[config.mk]
export PLATFORM = ihp-sg13g2
export DESIGN_NAME = averaging_sequencer
export DESIGN_NICKNAME = d
export VERILOG_FILES = /design/src/rtl/averaging_sequencer.sv
export SDC_FILE = /design/constraint.sdc
export NUM_CORES = 1
export LEC_CHECK = 0
export BUFFER_PORTS_ARGS = -buffer_cell sg13g2_buf_2
export CORE_AREA = 20 20 83 86
export DETAILED_ROUTE_END_ITERATION = 8
export DIE_AREA = 0 0 103 106
export HOLD_SLACK_MARGIN = 0.05
export PLACE_DENSITY_LB_ADDON = 0.12
export SETUP_SLACK_MARGIN = 0.3
export SLEW_MARGIN = 20
export SYNTH_ARGS = -nofsm -noshare
export SYNTH_HDL_FRONTEND = slang
export SYNTH_SLANG_ARGS = --single-unit
[constraint.sdc]
create_clock -name clock -period 1.1 [get_ports clock]
set_input_delay 0.33 -clock clock [delete_from_list [all_inputs] [get_ports clock]]
set_output_delay 0.33 -clock clock [all_outputs]
set_load 0.1 [all_outputs]
[src/rtl/averaging_sequencer.sv]
// Multi-channel clear/settle/add/show sequencer driving the averaging adder and channel mux.
// Optional sticky overrun flag: define AVERAGING_SEQUENCER_OVERRUN_EN.
module averaging_sequencer #(
    parameter int unsigned sample_count  = 9,
    parameter int unsigned channel_count = 1,
    parameter int unsigned settle_cycles = 0
) (
    input  logic clock,
    input  logic reset,
    input  logic trigger,
    output logic clear,
    output logic add,
    output logic show,
    output logic [((channel_count > 1) ? $clog2(channel_count) : 1)-1:0] channel,
    output logic busy
`ifdef AVERAGING_SEQUENCER_OVERRUN_EN
    ,
    output logic overrun
`endif
);

    localparam int unsigned ChW    = (channel_count > 1) ? $clog2(channel_count) : 1;
    localparam int unsigned CntMax = (sample_count > settle_cycles) ? sample_count : settle_cycles;
    localparam int unsigned CntW   = $clog2(CntMax + 1);

    localparam logic [CntW-1:0] AddLast    = CntW'(sample_count - 1);
    localparam logic [CntW-1:0] SettleLast = CntW'(settle_cycles - 1);
    localparam logic [ChW-1:0]  ChLast     = ChW'(channel_count - 1);

    typedef enum logic [2:0] {
        StIdle,
        StClear,
        StSettle,
        StAdd,
        StShow
    } state_e;

    state_e          state_q, state_d;
    logic [CntW-1:0] cnt_q, cnt_d;
    logic [ChW-1:0]  channel_q, channel_d;
    logic            trigger_prev_q;
    logic            start;

    assign start = trigger & ~trigger_prev_q;

    // Single counter serves both SETTLE and ADD; it is zeroed on every entry to either.
    always_comb begin
        state_d   = state_q;
        cnt_d     = cnt_q;
        channel_d = channel_q;
        unique case (state_q)
            StIdle: begin
                cnt_d = '0;
                if (start) begin
                    state_d = StClear;
                end
            end
            StClear: begin
                cnt_d   = '0;
                state_d = (settle_cycles > 0) ? StSettle : StAdd;
            end
            StSettle: begin
                if (cnt_q == SettleLast) begin
                    cnt_d   = '0;
                    state_d = StAdd;
                end else begin
                    cnt_d = cnt_q + 1'b1;
                end
            end
            StAdd: begin
                if (cnt_q == AddLast) begin
                    cnt_d   = '0;
                    state_d = StShow;
                end else begin
                    cnt_d = cnt_q + 1'b1;
                end
            end
            StShow: begin
                if (channel_q == ChLast) begin
                    channel_d = '0;
                    state_d   = StIdle;
                end else begin
                    channel_d = channel_q + 1'b1;
                    state_d   = StClear;
                end
            end
            default: begin
                state_d   = StIdle;
                cnt_d     = '0;
                channel_d = '0;
            end
        endcase
    end

    // trigger_prev resets high so a trigger held through reset does not count as an edge.
    always_ff @(posedge clock or posedge reset) begin
        if (reset) begin
            state_q        <= StIdle;
            cnt_q          <= '0;
            channel_q      <= '0;
            trigger_prev_q <= 1'b1;
        end else begin
            state_q        <= state_d;
            cnt_q          <= cnt_d;
            channel_q      <= channel_d;
            trigger_prev_q <= trigger;
        end
    end

    assign clear   = (state_q == StClear);
    assign add     = (state_q == StAdd);
    assign show    = (state_q == StShow);
    assign busy    = (state_q != StIdle);
    assign channel = channel_q;

`ifdef AVERAGING_SEQUENCER_OVERRUN_EN
    logic overrun_q, overrun_d;

    // Sticky until the next accepted start; any start seen while busy sets it.
    always_comb begin
        overrun_d = overrun_q;
        if (start) begin
            overrun_d = (state_q != StIdle);
        end
    end

    always_ff @(posedge clock or posedge reset) begin
        if (reset) begin
            overrun_q <= 1'b0;
        end else begin
            overrun_q <= overrun_d;
        end
    end

    assign overrun = overrun_q;
`endif

endmodule
======== Word level (Yosys, flattened, before mapping) ========
Cells that the tools add are included.
word-level totals
  bits of input ports ..................... 3
  logic and storage cells ................. 31
  register bits after elaboration ......... 9
operators by class
  reductions and logical operators ........ 4
  equal/unequal tests ..................... 9
  bitwise operators ....................... 2
  $add $sub $neg .......................... 2
  muxes and demuxes ....................... 10
operator list
  operator                                               number
  one-hot mux 3 bit (5 select lines)                     1
  one-hot mux 4 bit (3 select lines)                     1
  2-to-1 mux 3 bit                                       3
  equality test 4 bit, second input constant             2
  2-to-1 mux 4 bit                                       2
  equality test 3 x 2 -> 1 bit, second input constant    2
  adder 4 x 1 -> 4 bit, second input constant            1
  inequality test 2 bit, second input constant           2
  OR reduction 4 bit                                     1
  equality test 3 x 1 -> 1 bit, second input constant    1
  equality test 3 bit, second input constant             1
  zero test 3 bit                                        1
  AND reduction 3 bit                                    1
  nonzero test 3 bit                                     1
  2-to-1 mux 1 bit                                       2
  inequality test 2 x 1 -> 1 bit, second input constant  1
  one-hot mux 1 bit (2 select lines)                     1
  adder 1 bit, second input constant                     1
  AND 1 bit                                              1
  NOT 1 bit                                              1

======== Longest topological paths before layout ========
Gate-level depths: netlist of the first run.
  depth after elaboration ................. 4
  depth in mapped cells ................... 5

======== Worst setup path after synthesis of the first run ========
Ideal clock, no wire load.
  kind .................................... reg2out
  start point ............................. register state_q[0]
  end point ............................... output clear
  data arrival time ....................... 1.188 ns
  setup slack ............................. -0.418 ns
  buffers on the path ..................... 0
  stages on the path, launching flop included .. 3
  data required time ...................... 0.770 ns
  cell sequence ........................... dfrbpq_1 -> inv_1 -> nor3_1
on the way
  word-level cells in the longest chain between the ends .. 1
RTL lines
  what                          RTL line  RTL
  from (decl)                   38        state_e state_q, state_d;
  from (signal assigned)        98        state_q <= StIdle;
  from (signal assigned)        103       state_q <= state_d;
  equality test 3 x 1 -> 1 bit  110       assign clear = (state_q == StClear);
  to (decl)                     11        output logic clear,
Every way passes these cells.

======== Worst setup path after layout of the first run ========
  start point ............................. register state_q[0]
  end point ............................... output show
on the way
  word-level cells in the longest chain between the ends .. 1
RTL lines
  what                 RTL line  RTL
  equality test 3 bit  112       assign show = (state_q == StShow);
  to (decl)            13        output logic show,
Every way passes these cells.

==> reports/qor.csv, run 1 <==
metric,value,unit
cts_buffers,3,
gr-total-overflow,0,
yosysWarnings,1,
cp.required,0.77,ns
synth-seq-cells,8,
coreArea,3770,sq um
hold_viol_final,0,
min_period,0.998,ns
crit_path_end_kind,primary output,
dieWidth,103,microns
clk_pin_slew,0.05,ns
antennaDiodeCount,0,
start_util,0.201,
dieArea,10900,sq um
port_buffers,6,
netlist_top_cells_area,"dfrbpq_1, o21ai_1, nor2_1, nand2_1, inv_1",
tightest_slew,0.225,ns
cap_viol_max_count,0,
clkLatencyLatePin,0.16,ns
slowest_stage,dfrbpq_2,
layout.nets,78,
via_per_inst,5.24,
slew_headroom,0.910,
chipHeight,106,microns
drc,0,
yosysSeqAreaShare,0.516,
clockBufferDepth,2,
maxSlewViolCount,0,
antenna_found_initial,0,
post-route-cell-area,1060,sq um
peakVddDrop,0.00632,V
cellLeakagePower,174,nW
metal3_length,609,microns
io_pins,8,
wl_metal4,18,microns
synth_most_common_cell,dfrbpq_1,
slowest_delay,0.20,ns
arrival,0.67,ns
htreeDepth,1,
drtIter0Drc,17,
dp.cells,56,
routed.top_layer,Metal4,
hpwl,999,microns
syn_area_per_cell,15.2,sq um
wire_per_inst,19.8,microns
path_class,reg -> out,
hp-class,in -> reg,
critPathBufInv,1,
netlist_area,760,sq um
status,"finished, final reports clean",
ys.flop_type,dfrbpq_1,
yosysUniqueCellTypes,18,
vias,388,
drt-total-wl,1.47,mm
cts_hold_buf,0,
grt_pass1_wl,2.15,mm
critical-path-top-delay-family,simple AND/OR/NAND/NOR gates,
cp-start-kind,flop,
fmax,1.00,GHz
grt_pass1_vias,384,
numClockSinks,8,
instances_no_fill,74,
finalSetupViolations,0,
synthCells,50,
yosys-top-cells-count,"dfrbpq_1, inv_1, nor2_1, o21ai_1, nand2_1",
grt_max_degree,9,
gp_congestion,0.470,
synth.largest_area_cell,dfrbpq_1,
placed_cell_area,816,sq um
clock_skew,0.00923,ns
grt_usage,0.0190,
cp_max_fo,3,
dr.pass1.iters,2,
synth_nets,53,
wl_metal2,840,microns
fin_setup_tns,0,ns
drv_fanout,0,
worstPathCellList,nor2_2 -> and2_2 -> buf_8,
drive_gt1_frac,0.365,
fin_crit_sh,0.908,
antenna_left,0,
cts_tree,built,
areaGrowthSynthToFinish,39.9,%
core.rowCount,16,
root_buffer,buf_2,
rsz0062_at_grt,true,
n_tap_cell,0,
synth_top_area_frac,0.516,
power_density,1240,nW/um^2
==> path summary, 6_finish.rpt <==
| path | start | to | slack (ns) | cells past startpoint |
|---|---|---|---|---|
| worst max-delay path | state_q[0] | show | 0.10 | 3 |
| max in group asynchronous | reset | state_q[2] | 0.51 | 2 |
| worst min register to register | state_q[2] | state_q[0] | 0.29 | 1 |
| min in group asynchronous | reset | cnt_q[0] | 0.56 | 2 |
| worst max register to register | state_q[2] | cnt_q[3] | 0.17 | 8 |
| worst min-delay path | trigger | trigger_prev_q | 0.29 | 2 |
==> stage by stage <==
step | utilization | hold slack [ns] | setup WS (ns) | power [mW]
floorplan | - | 0.266 | 0.0430 | 0.917
global placement | 0.216 | 0.291 | 0.156 | 1.02
detailed placement | 0.216 | 0.283 | 0.159 | 1.01
CTS | 0.256 | 0.292 | 0.0942 | 1.22
global route | 0.282 | 0.284 | 0.0513 | 1.39
finish | 0.282 | 0.292 | 0.102 | 1.32
==> flip-flops by register name, summed over array words and instances, names as in the netlist <==
register and cells:
state_q 3, cnt_q 4, trigger_prev_q 1
==> placed cells by master, fill, tap and decap left out, drive strengths merged <==
| cell type | instances |
|---|---|
| o21ai | 6 |
| nand4 | 1 |
| dfrbpq | 8 |
| a21oi | 1 |
| nor2b | 1 |
| nand2b | 2 |
| nor2 | 8 |
| and2 | 2 |
| nor3 | 2 |
| tielo | 1 |
| buf | 26 |
| nand2 | 5 |
| a221oi | 2 |
| inv | 6 |
| a22oi | 1 |
| nand3 | 2 |
==> where the power goes <==
group          switching, mW  internal, mW
Clock                 0.0675        0.0642
Combinational          0.326         0.252
Sequential            0.0621         0.546
Total                  0.455         0.862
==> routing by layer <==
layer | vias to the layer above | global-route usage
Metal1 | 216 | -
Metal2 | 168 | 0.0520
Metal3 | 4 | 0.0276
Metal4 | 0 | 0
Metal5 | - | 0
==> timing repair <==
item | in CTS | in global routing
pin swaps | 4 | 6
endpoints found under the setup margin | 4 | 10
setup buffers | 8 | 6
hold endpoints to repair | 0 | 0
gates resized for setup | 8 | 12
==> cells by family after synthesis <==
logic type	after synthesis	share of synthesized area
and+or+nand+nor	23	0.255
DFF	8	0.516
AOI/OAI and AO/OA	10	0.136
buffers and inverters	8	0.0835
other	1	0.00955
==> layout make-up <==
cell class,instances,area (sq um)
timing repair buffer,22,263
clock buffer,4,34.5
inverter,6,34.5
tie,1,7.26
sequential,8,403
multi-input combinational,33,321
fill,274,2710
(Power assumes the default switching activity.)
==> run 2: changes to the inputs <==
--- a/config.mk
+++ b/config.mk
@@ -5,12 +5,12 @@
 export SDC_FILE = /design/constraint.sdc
 export NUM_CORES = 1
 export LEC_CHECK = 0
-export BUFFER_PORTS_ARGS = -buffer_cell sg13g2_buf_2
 export CORE_AREA = 20 20 83 86
 export DETAILED_ROUTE_END_ITERATION = 8
 export DIE_AREA = 0 0 103 106
+export DONT_BUFFER_PORTS = 1
 export HOLD_SLACK_MARGIN = 0.05
-export PLACE_DENSITY_LB_ADDON = 0.12
+export PLACE_DENSITY = 0.38
 export SETUP_SLACK_MARGIN = 0.3
 export SLEW_MARGIN = 20
 export SYNTH_ARGS = -nofsm -noshare
==> run 2 against run 1 <==
  * Register-to-register slack better by 0.12 ns
  * Global-route usage is 0.12 points lower
  * Non-clock buffer count is 10 lower
  * Die area stayed put
  * Combinational power is 12% lower
  * Sequential power is 4.3% higher
==> reports/qor.csv, run 2 (same netlist as run 1, synthesis figures left out) <==
metric,value,unit,change
status,"finished, final reports clean",,
numClockSinks,8,,unchanged
htreeDepth,1,,unchanged
reg.largest.list,"cnt_q x4, state_q x3, trigger_prev_q x1",,
cp_max_fo,5,,+2
layout.nets,68,,-13%
cts_tree,built,,
io_pins,8,,unchanged
hp-class,in -> reg,,
cp.required,0.77,ns,about the same
fin_setup_tns,0,ns,unchanged
grt_max_degree,9,,unchanged
drtIter0Drc,20,,+3
grt_pass1_vias,364,,-5.2%
post-route-cell-area,969,sq um,-8.9%
p_seq_frac,0.500,,+0.039
clockPowerShare,0.100,,about the same
multi_input_comb_area,319,sq um,-0.56%
crit_path_end_kind,primary output,,
placed_cell_area,818,sq um,+0.22%
grt_pass1_wl,2.10,mm,-2.3%
grt_usage,0.0178,,-0.00116
via_per_inst,5.75,,+9.7%
wire_per_inst,20.7,microns,+4.4%
areaGrowthSynthToFinish,27.4,%,
chipHeight,106,microns,unchanged
n_tap_cell,0,,unchanged
dr.pass1.iters,2,,unchanged
cts_buffers,3,,unchanged
drt-total-wl,1.33,mm,-9.7%
min_period,0.992,ns,-0.00616 ns
final_cell_mix,"buf_1, o21ai_1, dfrbpq_2",,
cp-start-kind,flop,,
top_register,cnt_q,,
port_buffers,0,,-6
start_util,0.201,,unchanged
drv_fanout,0,,unchanged
root_buffer,buf_2,,
fmax,1.01,GHz,+0.62%
coreArea,3770,sq um,unchanged
drc,0,,unchanged
clock_skew,0.00666,ns,-0.00257 ns
antenna_left,0,,unchanged
tightest_slew,0.222,ns,-0.00292 ns
intPower,0.828,mW,-4.0%
slew_headroom,0.911,,+0.00117
rsz0062_at_grt,true,,
cellLeakagePower,177,nW,+1.8%
gr-total-overflow,0,,unchanged
peakVddDrop,0.00595,V,-5.9%
dieWidth,103,microns,unchanged
fin_crit_sh,0.902,,-0.00560
gp_congestion,0.472,,+0.40%
fillers,279,,+1.8%
power_density,1310,nW/um^2,+5.5%
arrival,0.66,ns,about the same
final-seq-area,403,sq um,unchanged
core.rowCount,16,,unchanged
finalSetupViolations,0,,unchanged
swShare,0.346,,+0.000425
final_common_cell,buf_1,,
hold_viol_final,0,,unchanged
clockBufferDepth,2,,unchanged
clkLatencyLatePin,0.15,ns,about the same
maxSlewViolCount,0,,unchanged
dieArea,10900,sq um,unchanged
path_class,reg -> out,,
hpwl,950,microns,-4.9%
clk_pin_slew,0.04,ns,about the same
drive_gt1_frac,0.359,,-0.00549
largest_reg_flops,4,,unchanged
cap_viol_max_count,0,,unchanged
antenna_found_initial,0,,unchanged
antennaDiodeCount,0,,unchanged
combinationalPowerShare,0.399,,-0.040
vias,368,,-5.2%
p_sw,0.438,mW,-3.8%
==> run 2: cell count changes in the layout (fill, tap and decap cells not counted) <==
cell	delta
nor2b_2	+1
and2_2	-1
buf_1	-7
buf_2	-2
and2_1	+1
nor2b_1	-1
buf_8	-1
nor2_1	+1
nor2_2	-1
==> run 2: layout make-up <==
class	instances	area share
multi-input combinational	33	0.330
sequential	8	0.416
tie	1	0.00749
clock buffer	4	0.0356
timing repair buffer	12	0.176
inverter	6	0.0356
==> run 2: power groups by stage <==
stage,clock (mW),combinational (mW),sequential (mW)
finish,0.127,0.506,0.634
global route,0.146,0.560,0.642
CTS,0.129,0.446,0.615
detailed placement,0,0.393,0.622
global placement,0,0.401,0.626
floorplan,0,0.312,0.605
==> run 2: path summary, 6_finish.rpt <==
check                                from              to  slack [ns]  depth (start not counted)
min in group asynchronous           reset        cnt_q[0]        0.49                          1
max                            state_q[1]            show        0.11                          3
max reg2reg                    state_q[1]        cnt_q[3]        0.29                          6
min                               trigger  trigger_prev_q        0.23                          1
min reg2reg                trigger_prev_q      state_q[0]        0.30                          2
max in group asynchronous           reset      state_q[2]        0.58                          1
==> run 2: what timing repair did <==
action / CTS / global route
setup endpoints to repair: 4 / 11
endpoints found under the hold margin: 0 / 0
setup buffers: 5 / 3
hold buffers: 0 / 0
gates cloned: 0 / 0
pin swaps: 2 / 6
resized for setup: 3 / 9
==> run 2: critical path, cell delays in order (launching register included) <==
cell      delay (ns)
dfrbpq_2        0.21
nor2_2          0.07
and2_1          0.11
buf_8           0.12
==> run 2: per-layer routing <==
layer   up-vias  global-route usage  wire length, microns
Metal2      164              0.0487                   735
Metal1      196                   -                     -
Metal5        -                   0                     0
Metal4        0                   0                    46
Metal3        8              0.0260                   545
==> run 2: per-stage QoR <==
| stage | setup slack (ns) | std cells | power [mW] | hold WS, ns | utilization |
|---|---|---|---|---|---|
| 5_1_grt | 0.0542 | 64 | 1.35 | 0.225 | 0.257 |
| 6_report | 0.108 | 64 | 1.27 | 0.228 | 0.257 |
| 2_1_floorplan | 0.0430 | 50 | 0.917 | 0.266 | - |
| 3_5_place_dp | 0.165 | 52 | 1.02 | 0.287 | 0.217 |
| 3_3_place_gp | 0.187 | 52 | 1.03 | 0.285 | 0.217 |
| 4_1_cts | 0.0996 | 61 | 1.19 | 0.230 | 0.242 |
==> run 3: changes to the inputs <==
--- a/config.mk
+++ b/config.mk
@@ -5,9 +5,9 @@
 export SDC_FILE = /design/constraint.sdc
 export NUM_CORES = 1
 export LEC_CHECK = 0
-export CORE_AREA = 20 20 83 86
+export CORE_AREA = 22 22 85 88
 export DETAILED_ROUTE_END_ITERATION = 8
-export DIE_AREA = 0 0 103 106
+export DIE_AREA = 0 0 107 110
 export DONT_BUFFER_PORTS = 1
 export HOLD_SLACK_MARGIN = 0.05
 export PLACE_DENSITY = 0.38
==> run 3 against run 2 <==
  * Worst setup slack worse by 0.018 ns
  * Wire length up 5.4%
  * Final area down 1.7%
  * Fmax down 1.8%
  * Critical endpoint unchanged
  * Largest power group unchanged
==> reports/qor.csv, run 3 (same netlist as run 1, synthesis figures left out) <==
metric,value,unit,change
status,"finished, final reports clean",,
final-seq-area,403,sq um,unchanged
clockPowerShare,0.103,,+0.003
port_buffers,0,,unchanged
hpwl,1.00,mm,+5.6%
hold_viol_final,0,,unchanged
wire_per_inst,21.8,microns,+5.4%
slowest_delay,0.21,ns,about the same
path_class,reg -> out,,
fmax,0.990,GHz,-1.8%
clkLatencyLatePin,0.15,ns,about the same
p_sw,0.429,mW,-2.0%
cts_hold_buf,0,,unchanged
combinationalPowerShare,0.385,,-0.014
metal3_length,585,microns,+7.3%
reg2reg_setup_slack,0.34,ns,+0.05 ns
regToRegStartpoint,state_q[1],,
grt_max_degree,9,,unchanged
fin_setup_tns,0,ns,unchanged
drt-total-wl,1.40,mm,+5.4%
min_period,1.01,ns,+0.0177 ns
cp-start-kind,flop,,
cp_max_fo,5,,unchanged
antennaDiodeCount,0,,unchanged
clock_skew,0.00574,ns,-0.000921 ns
maxSlewViolCount,0,,unchanged
cp.required,0.77,ns,about the same
htreeDepth,1,,unchanged
grt_pass1_wl,2.03,mm,-3.4%
min_path_cells,1,,unchanged
peakVddDrop,0.00441,V,-26%
critical-path-top-delay-family,flip-flops,,
worstPathCellList,nor2_2 -> and2_1 -> buf_8,,
io_pins,8,,unchanged
power_density,1300,nW/um^2,-0.77%
fin_crit_sh,0.918,,+0.0161
cts_tree,built,,
root_buffer,buf_2,,
dr.pass1.iters,4,,+2
grt_pass1_vias,350,,-3.8%
via_per_inst,5.48,,-4.6%
drv_fanout,0,,unchanged
hp-class,in -> reg,,
fillers,301,,+7.9%
final_common_cell,buf_1,,
dieWidth,107,microns,+3.9%
rr_worst_depth,5,,-1
timing.rr.end,cnt_q[1],,
n_tap_cell,0,,unchanged
numClockSinks,8,,unchanged
arrival,0.68,ns,+0.02 ns
final_cell_mix,"buf_1, o21ai_1, dfrbpq_2",,
crit_path_end_kind,primary output,,
areaGrowthSynthToFinish,25.3,%,
cap_viol_max_count,0,,unchanged
layout.nets,68,,unchanged
tightest_slew,0.217,ns,-0.00539 ns
start_util,0.188,,-0.0133
cellLeakagePower,195,nW,+10%
multi_input_comb_area,319,sq um,unchanged
holdPathEnd,trigger_prev_q,,
coreArea,4040,sq um,+7.1%
dieArea,11800,sq um,+7.8%
hold_start,trigger,,
wl_metal4,25,microns,-46%
largest_reg_flops,4,,unchanged
antenna_left,0,,unchanged
gp_congestion,0.465,,-1.6%
antenna_found_initial,0,,unchanged
p_seq_frac,0.511,,+0.011
reg.largest.list,"cnt_q x4, state_q x3, trigger_prev_q x1",,
core.rowCount,17,,+1
vias,351,,-4.6%
clockBufferDepth,2,,unchanged
drc,0,,unchanged
intPower,0.806,mW,-2.7%
dp.cells,52,,unchanged
wl_metal2,786,microns,+6.9%
swShare,0.348,,+0.00153
layout_setup_ws,0.0902,ns,-0.0177 ns
post-place-ws,0.172,ns,+0.00649 ns
instances_no_fill,64,,unchanged
slowest_stage,dfrbpq_2,,
critPathBufInv,1,,unchanged
drtIter0Drc,26,,+30%
top_register,cnt_q,,
gr-total-overflow,0,,unchanged
finalSetupViolations,0,,unchanged
cts_buffers,3,,unchanged
grt_usage,0.0173,,-0.000569
rsz0062_at_grt,true,,
slew_headroom,0.914,,+0.00215
chipHeight,110,microns,+3.8%
drive_gt1_frac,0.344,,-0.0156
clk_pin_slew,0.05,ns,about the same
-- run 3: power groups by stage --
stage,Combinational [mW],Sequential (mW),Clock (mW)
floorplan,0.312,0.605,0
global placement,0.396,0.625,0
detailed placement,0.392,0.626,0
CTS,0.431,0.616,0.132
global route,0.530,0.643,0.144
finish,0.476,0.631,0.128
-- run 3: area by class of cell --
type	instances	share of cell area
clock buffers	4	0.0362
inverters	6	0.0362
multi-input cells	33	0.335
flip-flops and latches	8	0.423
tie cells	1	0.00762
repair buffers	12	0.162
-- run 3: repair_timing --
item,CTS,global route
pin swaps,2,5
endpoints found under the setup margin,4,10
setup buffers,3,5
gates resized for setup,2,8
-- run 3: per-stage QoR --
step / total power, mW / area [sq um] / util / hold WS [ns]
3_5_place_dp: 1.02 / 818 / 0.203 / 0.286
6_report: 1.24 / 953 / 0.236 / 0.223
2_1_floorplan: 0.917 / 778 / - / 0.266
5_1_grt: 1.32 / 953 / 0.236 / 0.204
4_1_cts: 1.18 / 889 / 0.220 / 0.217
3_3_place_gp: 1.02 / 818 / 0.203 / 0.284
-- run 3: worst max path at each step --
stage	startpoint	endpoint	slack [ns]	depth (start not counted)
after floorplan	state_q[1]	busy	0.04	2
after global placement	state_q[2]	add	0.19	3
after detailed placement	state_q[2]	add	0.17	3
after CTS	state_q[1]	show	0.08	3
after global routing	state_q[1]	show	0.02	3
final	state_q[1]	show	0.09	3
-- run 3: per-layer routing --
| layer | part of all wire | vias to the layer above | global-route usage |
|---|---|---|---|
| Metal5 | 0 | - | 0 |
| Metal4 | 0.018 | 0 | 0 |
| Metal3 | 0.42 | 4 | 0.0293 |
| Metal2 | 0.56 | 150 | 0.0408 |
| Metal1 | - | 197 | - |
